==> src/rtl/cpu_sequencer.sv <==
// cpu_sequencer: multi-cycle stage sequencer with ready wait states, timeout halt, single-step and counters
module cpu_sequencer #(
  parameter int CNT_W   = 32,
  parameter int TIMEOUT = 15,
  parameter bit STEP_EN = 1
) (
  input  logic             clk,
  input  logic             rst,
  input  logic             imem_ready,
  input  logic             dmem_ready,
  input  logic             mem_access,
  input  logic             reg_we,
  input  logic             halt_req,
  input  logic             step_mode,
  input  logic             step_go,
  output logic             if_en,
  output logic             id_en,
  output logic             exe_en,
  output logic             mem_en,
  output logic             wb_en,
  output logic             pc_en,
  output logic [2:0]       state,
  output logic             halted,
  output logic             bus_err,
  output logic [CNT_W-1:0] cycle_cnt,
  output logic [CNT_W-1:0] instret_cnt
);
  localparam int WW = TIMEOUT > 0 ? $clog2(TIMEOUT + 1) : 1;
  localparam logic [WW-1:0] TO_V = WW'(TIMEOUT);
  typedef enum logic [2:0] {
    IDLE = 3'd0, FETCH = 3'd1, DECODE = 3'd2, EXECUTE = 3'd3,
    MEMORY = 3'd4, WRITE = 3'd5, PAUSE = 3'd6, HALT = 3'd7
  } st_e;
  st_e state_q, state_d;
  logic [WW-1:0] wait_q, wait_d;
  logic bus_err_q, bus_err_d;
  logic [CNT_W-1:0] cycle_q, cycle_d, instret_q, instret_d;
  logic ready, stall, timeout;
  always_ff @(posedge clk) begin
    if (rst) begin
      state_q   <= IDLE;
      wait_q    <= '0;
      bus_err_q <= 1'b0;
      cycle_q   <= '0;
      instret_q <= '0;
    end else begin
      state_q   <= state_d;
      wait_q    <= wait_d;
      bus_err_q <= bus_err_d;
      cycle_q   <= cycle_d;
      instret_q <= instret_d;
    end
  end
  always_comb begin
    ready     = state_q == FETCH ? imem_ready : (!mem_access || dmem_ready);
    stall     = (state_q == FETCH || state_q == MEMORY) && !ready;
    timeout   = stall && TIMEOUT != 0 && wait_q == TO_V;
    state_d   = state_q;
    case (state_q)
      IDLE:           state_d = FETCH;
      FETCH:          state_d = ready ? DECODE : timeout ? HALT : FETCH;
      DECODE:         state_d = halt_req ? HALT : EXECUTE;
      EXECUTE:        state_d = MEMORY;
      MEMORY:         state_d = ready ? WRITE : timeout ? HALT : MEMORY;
      WRITE:          state_d = STEP_EN && step_mode ? PAUSE : FETCH;
      PAUSE:          state_d = !STEP_EN || step_go || !step_mode ? FETCH : PAUSE;
      default:        state_d = HALT;
    endcase
    wait_d    = state_d != state_q ? '0 : stall && !(&wait_q) ? wait_q + 1'b1 : wait_q;
    bus_err_d = bus_err_q | timeout;
    cycle_d   = state_q == HALT ? cycle_q : cycle_q + 1'b1;
    instret_d = state_q == WRITE ? instret_q + 1'b1 : instret_q;
  end
  always_comb begin
    if_en  = state_q == FETCH;
    id_en  = state_q == DECODE;
    exe_en = state_q == EXECUTE || state_q == MEMORY || state_q == WRITE;
    mem_en = state_q == MEMORY || state_q == WRITE;
    pc_en  = state_q == WRITE;
    wb_en  = state_q == WRITE && reg_we;
    halted = state_q == HALT;
  end
  assign state       = state_q;
  assign bus_err     = bus_err_q;
  assign cycle_cnt   = cycle_q;
  assign instret_cnt = instret_q;
endmodule

==> config.mk <==
export PLATFORM = ihp-sg13g2
export DESIGN_NAME = cpu_sequencer
export DESIGN_NICKNAME = d
export VERILOG_FILES = /design/src/rtl/cpu_sequencer.sv
export SDC_FILE = /design/constraint.sdc
export NUM_CORES = 1
export LEC_CHECK = 0
export ABC_AREA = 1
export BUFFER_PORTS_ARGS = -buffer_cell sg13g2_buf_2
export CORE_MARGIN = 24
export CORE_UTILIZATION = 25
export CTS_BUF_LIST = sg13g2_buf_8
export DETAILED_ROUTE_END_ITERATION = 16
export PLACE_DENSITY_LB_ADDON = 0.2
export SETUP_SLACK_MARGIN = 0.05
export SKIP_LAST_GASP = 1
export SLEW_MARGIN = 20
export SYNTH_ARGS = -nofsm -noshare
export SYNTH_HDL_FRONTEND = slang
export SYNTH_SLANG_ARGS = --single-unit
==> constraint.sdc <==
create_clock -name clk -period 3.5 [get_ports clk]
set_input_delay 0.7 -clock clk [delete_from_list [all_inputs] [get_ports clk]]
set_output_delay 0.7 -clock clk [all_outputs]
set_load 0.1 [all_outputs]
==> ihp-sg13g2_excerpts/config.mk <==
# Excerpt of ihp-sg13g2/config.mk
# The design's config.mk overrides what is set with ?=.
export DONT_USE_CELLS += \
sg13g2_lgcp_1 \
sg13g2_sighold \
sg13g2_slgcp_1 \
sg13g2_dfrbp_2
export MIN_ROUTING_LAYER    ?= Metal2
export MAX_ROUTING_LAYER    ?= Metal5
==> ihp-sg13g2_excerpts/tech.lef <==
# Excerpt of ihp-sg13g2/lef/sg13g2_tech.lef
LAYER Metal1
  TYPE ROUTING ;
  DIRECTION HORIZONTAL ;
  PITCH 0.42 ;
  WIDTH 0.16 ;
END Metal1
LAYER Metal2
  TYPE ROUTING ;
  DIRECTION VERTICAL ;
  PITCH 0.48 ;
  WIDTH 0.20 ;
END Metal2
LAYER Metal3
  TYPE ROUTING ;
  DIRECTION HORIZONTAL ;
  PITCH 0.42 ;
  WIDTH 0.20 ;
END Metal3
LAYER Metal4
  TYPE ROUTING ;
  DIRECTION VERTICAL ;
  PITCH 0.48 ;
  WIDTH 0.20 ;
END Metal4
LAYER Metal5
  TYPE ROUTING ;
  DIRECTION HORIZONTAL ;
  PITCH 0.42 ;
  WIDTH 0.20 ;
END Metal5
# Excerpt of ihp-sg13g2/lef/sg13g2_stdcell.lef
SITE CoreSite
  CLASS CORE ;
  SIZE 0.48 BY 3.78 ;
END CoreSite
==> ihp-sg13g2_excerpts/setRC.tcl <==
# Excerpt of ihp-sg13g2/setRC.tcl
# Resistance in kohm and capacitance in pF, per um of wire. Final timing uses extracted values instead.
set_layer_rc -layer Metal2 -resistance 2.53519E-03 -capacitance 1.69121E-04
set_layer_rc -layer Metal3 -resistance 1.54329E-03 -capacitance 1.82832E-04
set_layer_rc -layer Metal4 -resistance 6.31424E-04 -capacitance 1.66454E-04
set_layer_rc -layer Metal5 -resistance 6.84051E-04 -capacitance 8.57431E-05
set_wire_rc -signal -resistance 2.07259E-03 -capacitance 1.73072E-04
set_wire_rc -clock -resistance 2.48603E-03 -capacitance 1.44812E-04
==> ihp-sg13g2_excerpts/cells.lib <==
/* Excerpt of the cell library that the flow read, with its values unchanged. It holds, for a
   selection of cell families, the type with the most instances after synthesis of the first run. It
   also covers part of the worst setup path after synthesis of the first run. Delay tables are given
   for some arcs of that path. Of an arc's conditions, only those that set its delay on the path are
   kept. Other cells, attributes and tables are omitted. */
/* ihp-sg13g2/lib/sg13g2_stdcell_typ_1p20V_25C.lib */
library (sg13g2_stdcell_typ_1p20V_25C) {
  delay_model : table_lookup;
  capacitive_load_unit (1,pf);
  leakage_power_unit : "1pW";
  time_unit : "1ns";
  voltage_unit : "1V";
  nom_temperature : 25;
  nom_voltage : 1.2;
  operating_conditions (sg13g2_stdcell_typ_1p20V_25C) {
    process : 1;
    temperature : 25;
    voltage : 1.2;
  }
  lu_table_template (TIMING_DELAY_7x7ds1) {
    variable_1 : input_net_transition;
    variable_2 : total_output_net_capacitance;
  }
  cell (sg13g2_a21o_1) {
    area : 12.7008;
    pin (X) {
      direction : "output";
      function : "((A1*A2)+B1)";
      timing () {
        related_pin : "B1";
        timing_sense : positive_unate;
        timing_type : combinational;
        when : "(A1 * !A2)";
        cell_rise (TIMING_DELAY_7x7ds1) {
          index_1 ("0.0186, 0.0966, 0.174, 0.3294, 0.6408, 1.263, 2.5074");
          index_2 ("0.001, 0.0234, 0.039, 0.0648, 0.108, 0.18, 0.3");
          values ( \
            "0.0528939, 0.119182, 0.162454, 0.234033, 0.353477, 0.552233, 0.883901", \
            "0.0869486, 0.154797, 0.198204, 0.269648, 0.389098, 0.588219, 0.919637", \
            "0.1082, 0.178382, 0.221807, 0.293328, 0.412742, 0.611809, 0.94361", \
            "0.137853, 0.21279, 0.256154, 0.327663, 0.447181, 0.64617, 0.977618", \
            "0.178423, 0.263195, 0.306937, 0.377996, 0.497731, 0.696729, 1.02797", \
            "0.22932, 0.331993, 0.376173, 0.446838, 0.56613, 0.765371, 1.09687", \
            "0.294517, 0.42102, 0.470715, 0.5439, 0.663556, 0.86313, 1.19448" \
          );
        }
      }
    }
    pin (A1) {
      direction : "input";
      capacitance : 0.00271758;
      rise_capacitance : 0.00270998;
      fall_capacitance : 0.00272519;
    }
    pin (A2) {
      direction : "input";
      capacitance : 0.00280734;
      rise_capacitance : 0.00285139;
      fall_capacitance : 0.00276328;
    }
    pin (B1) {
      direction : "input";
      capacitance : 0.00263163;
      rise_capacitance : 0.00269596;
      fall_capacitance : 0.00256731;
    }
  }
  cell (sg13g2_dfrbpq_1) {
    area : 48.9888;
    cell_leakage_power : 510.516;
    pin (Q) {
      direction : "output";
      function : "IQ";
      timing () {
        related_pin : "CLK";
        timing_sense : non_unate;
        timing_type : rising_edge;
        cell_rise (TIMING_DELAY_7x7ds1) {
          index_1 ("0.0186, 0.0966, 0.174, 0.3294, 0.6408, 1.263, 2.5074");
          index_2 ("0.001, 0.0234, 0.039, 0.0648, 0.108, 0.18, 0.3");
          values ( \
            "0.156312, 0.221556, 0.264872, 0.336742, 0.456284, 0.655461, 0.98727", \
            "0.193883, 0.259702, 0.303134, 0.374646, 0.494267, 0.693571, 1.02603", \
            "0.219552, 0.28525, 0.328671, 0.400172, 0.519756, 0.718981, 1.05283", \
            "0.258003, 0.323679, 0.367198, 0.438686, 0.558207, 0.75734, 1.0894", \
            "0.313349, 0.378983, 0.422406, 0.494019, 0.613563, 0.812697, 1.14462", \
            "0.389671, 0.455303, 0.498808, 0.570266, 0.689911, 0.889149, 1.22102", \
            "0.492522, 0.55849, 0.601935, 0.673454, 0.793027, 0.992345, 1.32417" \
          );
        }
      }
    }
    pin (CLK) {
      direction : "input";
      capacitance : 0.00276968;
      rise_capacitance : 0.00296935;
      fall_capacitance : 0.00253673;
    }
    pin (D) {
      direction : "input";
      capacitance : 0.00141962;
      rise_capacitance : 0.00140953;
      fall_capacitance : 0.00142972;
    }
    pin (RESET_B) {
      direction : "input";
      capacitance : 0.00508666;
      rise_capacitance : 0.00509659;
      fall_capacitance : 0.00507838;
    }
    ff (IQ,IQN) {
      clear : "RESET_B'";
      clocked_on : "CLK";
      next_state : "D";
    }
  }
  cell (sg13g2_inv_1) {
    area : 5.4432;
    cell_leakage_power : 63.0032;
    pin (Y) {
      direction : "output";
      function : "!(A)";
    }
    pin (A) {
      direction : "input";
      capacitance : 0.00286745;
      rise_capacitance : 0.0029192;
      fall_capacitance : 0.00281571;
    }
  }
  cell (sg13g2_nor2_1) {
    area : 7.2576;
    cell_leakage_power : 82.9235;
    pin (Y) {
      direction : "output";
      function : "!(A+B)";
      timing () {
        related_pin : "B";
        timing_sense : negative_unate;
        timing_type : combinational;
        cell_rise (TIMING_DELAY_7x7ds1) {
          index_1 ("0.0186, 0.0966, 0.174, 0.3294, 0.6408, 1.263, 2.5074");
          index_2 ("0.001, 0.0234, 0.039, 0.0648, 0.108, 0.18, 0.3");
          values ( \
            "0.0354437, 0.167884, 0.257977, 0.406183, 0.654438, 1.06774, 1.75696", \
            "0.0583183, 0.203188, 0.293381, 0.442158, 0.690831, 1.10461, 1.79402", \
            "0.0706742, 0.236449, 0.327929, 0.476635, 0.725244, 1.14, 1.82824", \
            "0.0875366, 0.294866, 0.395804, 0.54924, 0.798443, 1.21217, 1.90141", \
            "0.110238, 0.382659, 0.507416, 0.682432, 0.944948, 1.36212, 2.05097", \
            "0.139966, 0.503209, 0.664244, 0.885028, 1.19355, 1.64636, 2.34522", \
            "0.178398, 0.659607, 0.878351, 1.16965, 1.5666, 2.11326, 2.89652" \
          );
        }
      }
    }
    pin (A) {
      direction : "input";
      capacitance : 0.00304068;
      rise_capacitance : 0.00301218;
      fall_capacitance : 0.00306918;
    }
    pin (B) {
      direction : "input";
      capacitance : 0.00291906;
      rise_capacitance : 0.00299277;
      fall_capacitance : 0.00284534;
    }
  }
}
Use of the excerpt's cells after synthesis of the first run
{"cell_type": "nor2_1", "count": 80, "area_um2": 580.6}
{"cell_type": "dfrbpq_1", "count": 72, "area_um2": 3527.2}
{"cell_type": "inv_1", "count": 61, "area_um2": 332.0}
{"cell_type": "a21o_1", "count": 1, "area_um2": 12.7}
{"cell_type": "other types (26)", "count": 208, "area_um2": 1939.5}
{"cell_type": "total", "count": 422, "area_um2": 6392.0}

Slew, load and delay along the worst setup path after synthesis of the first run
Ideal clock, no wire load.
{"block": "synth_path_start", "kind": "reg2out", "launch_clock_arrival_ns": 0.0000}
{"cell_type": "dfrbpq_1", "pins": "CLK -> Q", "edges": "rise -> rise", "in_slew_ns": 0.0000, "fanout": 8, "load_cap_pF": 0.1217, "cell_delay_ns": 0.4851, "t_out_ns": 0.4851}
{"cell_type": "inv_1", "pins": "A -> Y", "edges": "rise -> fall", "in_slew_ns": 0.4973, "fanout": 2, "load_cap_pF": 0.0057, "cell_delay_ns": 0.1093, "t_out_ns": 0.5944}
{"cell_type": "nor2_1", "pins": "B -> Y", "edges": "fall -> rise", "in_slew_ns": 0.0910, "fanout": 3, "load_cap_pF": 0.1056, "cell_delay_ns": 0.6745, "t_out_ns": 1.2689}
{"cell_type": "a21o_1", "pins": "B1 -> X", "edges": "rise -> rise", "in_slew_ns": 0.8738, "fanout": 1, "load_cap_pF": 0.1000, "cell_delay_ns": 0.5012, "t_out_ns": 1.7701}
{"block": "synth_path_end", "arrival_ns": 1.7701, "required_ns": 2.8000, "path_slack_ns": 1.0299}

==> metrics.txt, run 1 <==
Syn. warnings 1; clk root buf buf_8; sequential area share after synthesis 0.552; max-fanout violation count 1; clock power share 0.309; Die Height 208 um; DR vias slightly above 3000; CP Launch Type flop; unrepaired setup endpoints after global routing no; vias in the first global route around 3200; Most used DFF post-synth dfrbpq_1; DRT Pass-1 Iters 4; Max stage delay on crit path 290 ps; Synth Register Bits a little over 70; row count slightly above 40; antenna cell count 0; DP Wirelength approximately 11000 um; CP Class flop to flop; Pleak between 1 and 1.5 uW; Tap Count 0; depth of the CTS H-tree 4; Sequential Power Share 0.592; Max-Cap Viols 0; post_cts resized 0; IO Port Bufs 83; Metal4 Wirelength 153 um; Die Area ~43000 sq um; initial DRC count between 100 and 150; most common cell in the netlist nor2_1; initial antenna violation count 0; Crit path required time approximately 3600 ps; Final GP Congestion between 0.5 and 0.6; clk_skew between 10 and 15 ps; crit-path max FO 8; Worst EP arrival around 2500 ps; clock latency on the worst-skew pair approximately 240 ps; Mean Syn Cell Area ~15 sq um; Slew Limit Headroom 0.888; Pint 1530 uW; # setup viols final 0; CTS Buffer Depth 2; proportion of layout cells with a drive suffix above 1 0.196; type of the most critical hold path flop to flop; cell area after layout just over 8000 sq um; Synth Cell Area between 6000 and 7000 sq um; area delta synth->final 26.8%; failing checks max-fanout violations; Core ar. between 20000 and 25000 sq um; setup bufs post-CTS 0; Buf+Inv Stages, Crit Path 0; Combinational Power Share 0.099; largest net degree at the start of global routing 17; leading area contributor after synthesis dfrbpq_1; post-synth cell types 30; total congestion overflow 0; Total Routing Usage GR 0.0452; final hold violations 0; hold_buf cts 0; DRC 0; CP cell instances nand3_1 > nor2_2 > nand2_2 > nor2b_1 > nand2_1 > nor2b_2 > nand2_2 > nor2b_2 > nand2_2 > nor3_2 > nand4_1 > nor3_2 > nand4_1 > nand2b_1 > nand2_1 > nor2_1; Vias/cell 5.08; cell area after placement roughly 7700 sq um; WL final 13800 um; # IOs 84; die width approximately 210 um; post-route clock period utilization 0.687; Initial Util 0.258; CTS Buf Count 17; # nets final roughly 600; setup TNS 0 ps; maximum VDD drop approximately 0.0021 V; Area contributors post-synth dfrbpq_1, nor3_1, nor2_1, inv_1, nand2_1; Max Clock Freq 416 MHz; Switching Share 0.206; CP delay by family, top simple AND/OR/NAND/NOR gates; CTS tree built; first-pass GRT wire length ~21000 um; Pwr Density ~240 nW/um^2; Metal3 wire len 6230 um; Worst-path clk slew about 30 ps; Worst Max-Slew Pin Slew 281 ps; Synth Instances 422; Routed Antenna Nets 0; Metal2 wire length 7410 um; most frequent CP cell nand2_2; post-synth top area share 0.552; synth cell count leaders nor2_1, dfrbpq_1, nor3_1; Filler cells between 1500 and 2000; min Tclk post-route approximately 2400 ps; status complete, but fails checks; Max Slew Vio Count 0; sw power just under 400 uW; detailed-route wire length per cell between 20 and 25 um; slowest CP cell nand3_1; clock sink count 72; CP endpoint kind flop; Util after Layout 0.327
-- kinds of logic after synthesis --
logic type,after synthesis,share of synthesized area
other,1,0.00114
buffers and inverters,71,0.0647
XOR/XNOR,1,0.00227
AND/OR/NAND/NOR,254,0.345
flip-flops,72,0.552
AO/OA/AOI/OAI,23,0.0349
-- stage by stage --
step / worst slack (ps) / power, uW / cells / hold slack (ps)
2_1_floorplan: 1030 / 1300 / 493 / 282
3_3_place_gp: 1190 / 1340 / 577 / 287
3_5_place_dp: 1070 / 1340 / 577 / 299
4_1_cts: 1050 / 1950 / 602 / 305
5_1_grt: 795 / 2000 / 602 / 333
6_report: 1090 / 1930 / 602 / 302
-- worst reg2reg max path, stage by stage (launching register included) --
cell      delay (ps)
dfrbpq_1         260
nand3_1          290
nor2_2           140
nand2_2           70
nor2b_1          110
nand2_1          120
nor2b_2          100
nand2_2           70
nor2b_2          100
nand2_2           90
nor3_2           130
nand4_1          280
nor3_2           190
nand4_1          190
nand2b_1          80
nand2_1           50
nor2_1            50
-- area by class of cell --
cell class,count,area (sq um),share of cell area
sequential,72,3530,0.435
multi-input combinational,278,2440,0.302
timing repair buffer,93,826,0.102
tie,72,523,0.0645
clock buffer,17,401,0.0495
inverter,62,339,0.0419
clock inverter,8,43.5,0.00537
-- layout by cell type, fill, tap and decap left out, drive strengths merged --
cell type,n
nand4,11
nor4,5
xnor2,1
a21o,1
a22oi,3
tiehi,72
and4,1
nor2,82
and3,1
inv,70
nor2b,17
a221oi,1
nand2,42
nand2b,5
nand3,8
a21oi,13
dfrbpq,72
buf,110
nand3b,1
o21ai,5
nor3,75
and2,6
-- layer usage --
layer / track usage / vias up / share of wire
Metal1: - / 1722 / -
Metal2: 0.111 / 1312 / 0.54
Metal3: 0.0740 / 25 / 0.45
Metal4: 0 / 0 / 0.011
Metal5: 0 / - / 0
-- state kept, by name, summed over array words and instances, names as in the netlist --
register     cells
instret_cnt     32
state            3
bus_err          1
cycle_cnt       32
wait_q           4
-- worst paths after layout --
| check | cells after the start | slack (ps) | endpoint | start |
|---|---|---|---|---|
| worst min register to register | 2 | 300 | cycle_cnt[30] | cycle_cnt[30] |
| worst min-delay path | 2 | 300 | cycle_cnt[30] | cycle_cnt[30] |
| worst max register to register | 16 | 1090 | instret_cnt[31] | state[0] |
| worst max-delay path | 16 | 1090 | instret_cnt[31] | state[0] |
-- power groups by stage --
stage | clock network (uW) | logic [uW] | registers, uW
after floorplan | 0 | 109 | 1190
after global placement | 0 | 192 | 1150
after detailed placement | 0 | 191 | 1150
after CTS | 616 | 192 | 1140
after global routing | 654 | 206 | 1140
final | 596 | 190 | 1140
(Power assumes the default switching activity.)
==> run 2, diff against run 1 <==
Settings changed: ABC_AREA 1 to 0.
Clock period 3.5 ns to 2.5 ns, I/O delays scaled along.
==> metrics.txt, run 2 <==
CTS Buf Count 17 (unchanged); antenna cell count 0 (unchanged); Total Routing Usage GR 0.0443 (was 0.0452); CP endpoint kind output pin (was flop); IO Port Bufs 83 (unchanged); post-synth cell types 30 (unchanged); sequential area share after synthesis 0.515 (was 0.552); Most used DFF post-synth dfrbpq_1 (unchanged); CTS Buffer Depth 2 (unchanged); Metal3 wire len 6950 um (was 6230 um); Synth Register Bits 72 (unchanged); Core ar. 26800 sq um (was 24800 sq um); Crit path required time 2000 ps (was 3620 ps); leading area contributor after synthesis dfrbpq_1 (unchanged); Metal4 Wirelength 128 um (was 153 um); Mean Syn Cell Area 17.0 sq um (was 15.1 sq um); setup bufs post-CTS 0 (unchanged); Register-to-Register Path Depth 5 (was 16); die width 213 um (was 208 um); type of the most critical hold path flop to flop (unchanged); clock sink count 72 (unchanged); final hold violations 0 (unchanged); maximum VDD drop 0.00255 V (was 0.00214 V); crit-path max FO 8 (unchanged); DRT Pass-1 Iters 4 (unchanged); WL final 14400 um (was 13800 um); clk_skew 4.17 ps (was 12.3 ps); reg-to-reg slack, setup 980 ps (was 1090 ps); DR vias 3130 (was 3059); # nets final 586 (was 605); reg2reg end instret_cnt[30] (was instret_cnt[31]); CP delay by family, top buffers and inverters (was simple AND/OR/NAND/NOR gates); CP Launch Type flop (unchanged); FF-to-FF Start instret_cnt[8] (was state[0]); vias in the first global route 3267 (was 3174); synth cell count leaders nor2_1, dfrbpq_1, xor2_1 (was nor2_1, dfrbpq_1, nor3_1); CP cell instances nand3b_1 > buf_1 > inv_1 > and2_1 > buf_2 (was nand3_1 > nor2_2 > nand2_2 > nor2b_1 > nand2_1 > nor2b_2 > nand2_2 > nor2b_2 > nand2_2 > nor3_2 > nand4_1 > nor3_2 > nand4_1 > nand2b_1 > nand2_1 > nor2_1); Pleak 1.17 uW (was 1.06 uW); Vias/cell 5.37 (was 5.08); Max stage delay on crit path 240 ps (was 290 ps); detailed-route wire length per cell 24.7 um (was 22.9 um); CTS tree built (unchanged); max-fanout violation count 1 (unchanged); Max-Cap Viols 0 (unchanged); Worst path depth 5 (was 16); DP Wirelength 11600 um (was 11300 um); CP Class flop to output pin (was flop to flop); post_cts resized 0 (unchanged); Max Clock Freq 569 MHz; Worst-path clk slew 30 ps (about the same); failing checks max-fanout violations (unchanged); status complete, but fails checks (unchanged); Metal2 wire length 7320 um (was 7410 um); post-synth top area share 0.515 (was 0.552); proportion of layout cells with a drive suffix above 1 0.177 (was 0.196); Initial Util 0.255 (was 0.258); Worst EP arrival 1260 ps (was 2530 ps); Util after Layout 0.318 (was 0.327); most common cell in the netlist nor2_1 (unchanged); Die Area 45600 sq um (was 43200 sq um); CP Capture Point wb_en (was instret_cnt[31]); initial DRC count 129 (was 134); Tap Count 0 (unchanged); Routed Antenna Nets 0 (unchanged); area delta synth->final 24.8% (was 26.8%); cell area after placement 8100 sq um (was 7660 sq um); Slew Limit Headroom 0.819 (was 0.888); min Tclk post-route roughly 1800 ps; Synth Cell Area 6840 sq um (was 6390 sq um); Max Slew Vio Count 0 (unchanged); dpl ws 934 ps (was 1070 ps); row count 43 (was 41); slowest CP cell dfrbpq_1 (was nand3_1); most common cell after layout, fill and taps aside buf_2 (unchanged); largest net degree at the start of global routing 17 (unchanged); hold_buf cts 0 (unchanged); Die Height 213 um (was 208 um); cell area after layout 8540 sq um (was 8100 sq um); # setup viols final 0 (unchanged); Syn. warnings 1 (unchanged); clk root buf buf_8 (unchanged); first-pass GRT wire length 22200 um (was 21300 um); final worst slack 744 ps (was 1090 ps); post-route clock period utilization 0.702; # IOs 84 (unchanged); Buf+Inv Stages, Crit Path 3 (was 0); clock latency on the worst-skew pair 230 ps (was 240 ps); DRC 0 (unchanged); most frequent cells in the layout buf_2, nor2_1, dfrbpq_1, tiehi, xor2_1 (was buf_2, nor2_1, dfrbpq_1, tiehi); setup TNS 0 ps (unchanged); unrepaired setup endpoints after global routing no (unchanged); Pwr Density 302 nW/um^2 (was 238 nW/um^2); Worst Max-Slew Pin Slew 453 ps (was 281 ps); total congestion overflow 0 (unchanged); Area contributors post-synth dfrbpq_1, xor2_1, nor2_1, xnor2_1, nand4_1 (was dfrbpq_1, nor3_1, nor2_1, inv_1, nand2_1); Worst Setup SP state[2] (was state[0]); Synth Instances 402 (was 422); Power Total 2580 uW (was 1930 uW); initial antenna violation count 0 (unchanged); depth of the CTS H-tree 4 (unchanged); Final GP Congestion 0.534 (was 0.508)
-- run 2: stage by stage --
step                      cells  hold slack (ps)
final                       583              296
after global routing        583              328
after CTS                   583              303
after detailed placement    558              291
after global placement      558              295
after floorplan             473              277
-- run 2: area by class of cell --
| class | instances | area, sq um |
|---|---|---|
| multi-input combinational | 298 | 3070 |
| fill | 1809 | 18300 |
| tie | 72 | 523 |
| clock inverter | 8 | 43.5 |
| clock buffer | 17 | 401 |
| timing repair buffer | 105 | 913 |
| sequential | 72 | 3530 |
| inverter | 11 | 59.9 |
-- run 2: worst reg2reg max path: stages (launching register included) --
cell	delay (ps)
dfrbpq_1	220
nand3_1	190
nor4_2	390
nand4_1	310
or3_1	200
a21oi_1	80
-- run 2: worst min path at each step --
stage,start,endpoint,slack (ps),cells past startpoint
floorplan,wait_q[3],wait_q[3],280,2
global placement,bus_err,bus_err,300,2
detailed placement,bus_err,bus_err,290,2
CTS,bus_err,bus_err,300,2
global route,bus_err,bus_err,330,2
finish,bus_err,bus_err,300,2
-- run 2: report_power, final --
part / internal, uW / switching (uW) / total (uW)
combinational: 39.1 / 126 / 165
clock: 504 / 329 / 834
sequential: 1570 / 8.90 / 1580
total: 2110 / 464 / 2580
-- run 2: kinds of logic (layout without fill, tap and decap cells) --
kind of cell	after synthesis	after routing	synth area share
DFF	72	72	0.515
and+or+nand+nor	208	208	0.279
muxes	1	1	0.00265
other	1	72	0.00106
AOI/OAI and AO/OA	31	31	0.0443
buffers and inverters	31	141	0.0345
xor gates and xnor gates	58	58	0.123
-- run 2: routing by layer --
| layer | global-route usage | up-vias | part of all wire |
|---|---|---|---|
| Metal1 | - | 1718 | - |
| Metal2 | 0.103 | 1385 | 0.51 |
| Metal3 | 0.0768 | 27 | 0.48 |
| Metal4 | 0 | 0 | 0.0089 |
| Metal5 | 0 | - | 0 |
==> run 3, diff against run 2 <==
Clock period 2.5 ns to 1.78 ns, I/O delays scaled along.
==> metrics.txt, run 3 (synthesized netlist as in run 2, its figures left out) <==
most frequent cells in the layout buf_2, nor2_1, tiehi (was buf_2, nor2_1, dfrbpq_1, tiehi, xor2_1); failing checks max-fanout violations (unchanged); maximum VDD drop 0.00325 V (was 0.00255 V); Total Routing Usage GR 0.0453 (was 0.0443); Initial Util 0.255 (unchanged); die width 213 um (unchanged); worst hold slack 309 ps (was 296 ps); setup TNS 0 ps (unchanged); antenna cell count 0 (unchanged); vias in the first global route 3270 (was 3267); clock sink count 72 (unchanged); Worst Max-Slew Pin Slew 402 ps (was 453 ps); Core ar. 26800 sq um (unchanged); CTS Buffer Depth 2 (unchanged); Tap Count 0 (unchanged); DRC 0 (unchanged); CTS Buf Count 17 (unchanged); row count 43 (unchanged); # setup viols final 0 (unchanged); Max-Cap Viols 0 (unchanged); DR vias 3193 (was 3130); # IOs 84 (unchanged); WL final 15000 um (was 14400 um); DP Wirelength 11700 um (was 11600 um); proportion of layout cells with a drive suffix above 1 0.186 (was 0.177); CTS tree built (unchanged); largest net degree at the start of global routing 17 (unchanged); slowest CP cell dfrbpq_1 (unchanged); CP cell instances nand3b_1 > buf_4 > buf_1 > inv_2 > and2_2 > buf_2 (was nand3b_1 > buf_1 > inv_1 > and2_1 > buf_2); Buf+Inv Stages, Crit Path 4 (was 3); Die Area 45600 sq um (unchanged); min Tclk post-route 1530 ps; Vias/cell 5.31 (was 5.37); detailed-route wire length per cell 24.9 um (was 24.7 um); Max Clock Freq between 600 and 700 MHz; initial DRC count 121 (was 129); Max Slew Vio Count 0 (unchanged); final hold violations 0 (unchanged); first-pass GRT wire length 22800 um (was 22200 um); Routed Antenna Nets 0 (unchanged); Worst-path clk slew 30 ps (about the same); crit-path max FO 7 (was 8); hold_buf cts 0 (unchanged); DRT Pass-1 Iters 4 (unchanged); Final GP Congestion 0.525 (was 0.534); CP Class flop to output pin (unchanged); CP delay by family, top buffers and inverters (unchanged); initial antenna violation count 0 (unchanged); Multi-input gate area 3090 sq um (was 3070 sq um); Pwr Density 423 nW/um^2 (was 302 nW/um^2); Crit path required time 1420 ps (was 2000 ps); clk root buf buf_8 (unchanged); total congestion overflow 0 (unchanged); type of the most critical hold path flop to flop (unchanged); clock latency on the worst-skew pair 230 ps (about the same); Worst EP arrival 1170 ps (was 1260 ps); post-route clock period utilization 0.858; CP Launch Type flop (unchanged); Filler cells 1823 (was 1809); Die Height 213 um (unchanged); Pleak 1.16 uW (was 1.17 uW); clk_skew 5.66 ps (was 4.17 ps); depth of the CTS H-tree 4 (unchanged); status complete, but fails checks (unchanged); Slew Limit Headroom 0.840 (was 0.819); max-fanout violation count 1 (unchanged); area delta synth->final 26.9% (was 24.8%); # nets final 597 (was 586); Max stage delay on crit path 230 ps (was 240 ps); FF+latch area 3530 sq um (about the same); IO Port Bufs 83 (unchanged); CP endpoint kind output pin (unchanged); unrepaired setup endpoints after global routing no (unchanged); most common cell after layout, fill and taps aside buf_2 (unchanged)
==> run 3: changes by cell type in the layout (fill, tap and decap cells not counted), sizes merged <==
cell and delta:
buf +11, inv +7
==> run 3: final timing paths <==
check	startpoint	to	slack (ps)	cells past startpoint
min reg2reg	bus_err	bus_err	310	2
max reg2reg	state[2]	cycle_cnt[28]	260	8
max	state[0]	wb_en	250	6
min	bus_err	bus_err	310	2
==> run 3: routing by layer <==
metal   routed length (um)  track usage  vias up
Metal1                   -            -     1738
Metal2                7940        0.109     1428
Metal3                6890       0.0754       27
Metal4                 124            0        0
Metal5                   0            0        -
==> run 3: timing repair <==
action                                 CTS  global route
resized for setup                        0             0
endpoints found under the hold margin    0             0
setup buffers                            0             6
setup endpoints to repair                0             2
==> run 3: through the flow <==
stage | power (uW) | setup WS (ps) | std cells | area [sq um] | utilization
after floorplan | 2420 | 41.2 | 473 | 7380 | -
after global placement | 2480 | 348 | 563 | 8150 | 0.304
after detailed placement | 2480 | 275 | 563 | 8150 | 0.304
after CTS | 3710 | 92.9 | 595 | 8630 | 0.322
after global routing | 3800 | 111 | 601 | 8690 | 0.324
final | 3670 | 253 | 601 | 8690 | 0.324
==> run 3: area by class of cell <==
class,instances,share of cell area
multi-input combinational,298,0.355
tie,72,0.0602
timing repair buffer,116,0.115
clock buffer,17,0.0462
inverter,11,0.00710
sequential,72,0.407
clock inverter,15,0.00940
==> run 3: report_power, final <==
part / switching, uW / total (uW) / internal (uW)
sequential: 10.1 / 2220 / 2210
combinational: 182 / 241 / 59.8
clock: 492 / 1210 / 720
==> run 3: worst register-to-register path, stage by stage (launching register included) <==
cell and delay [ps]:
dfrbpq_2 180, buf_1 140, nand3_1 70, buf_2 90, buf_1 130, and3_1 250
nand3_1 260, or3_1 190, a21oi_1 80
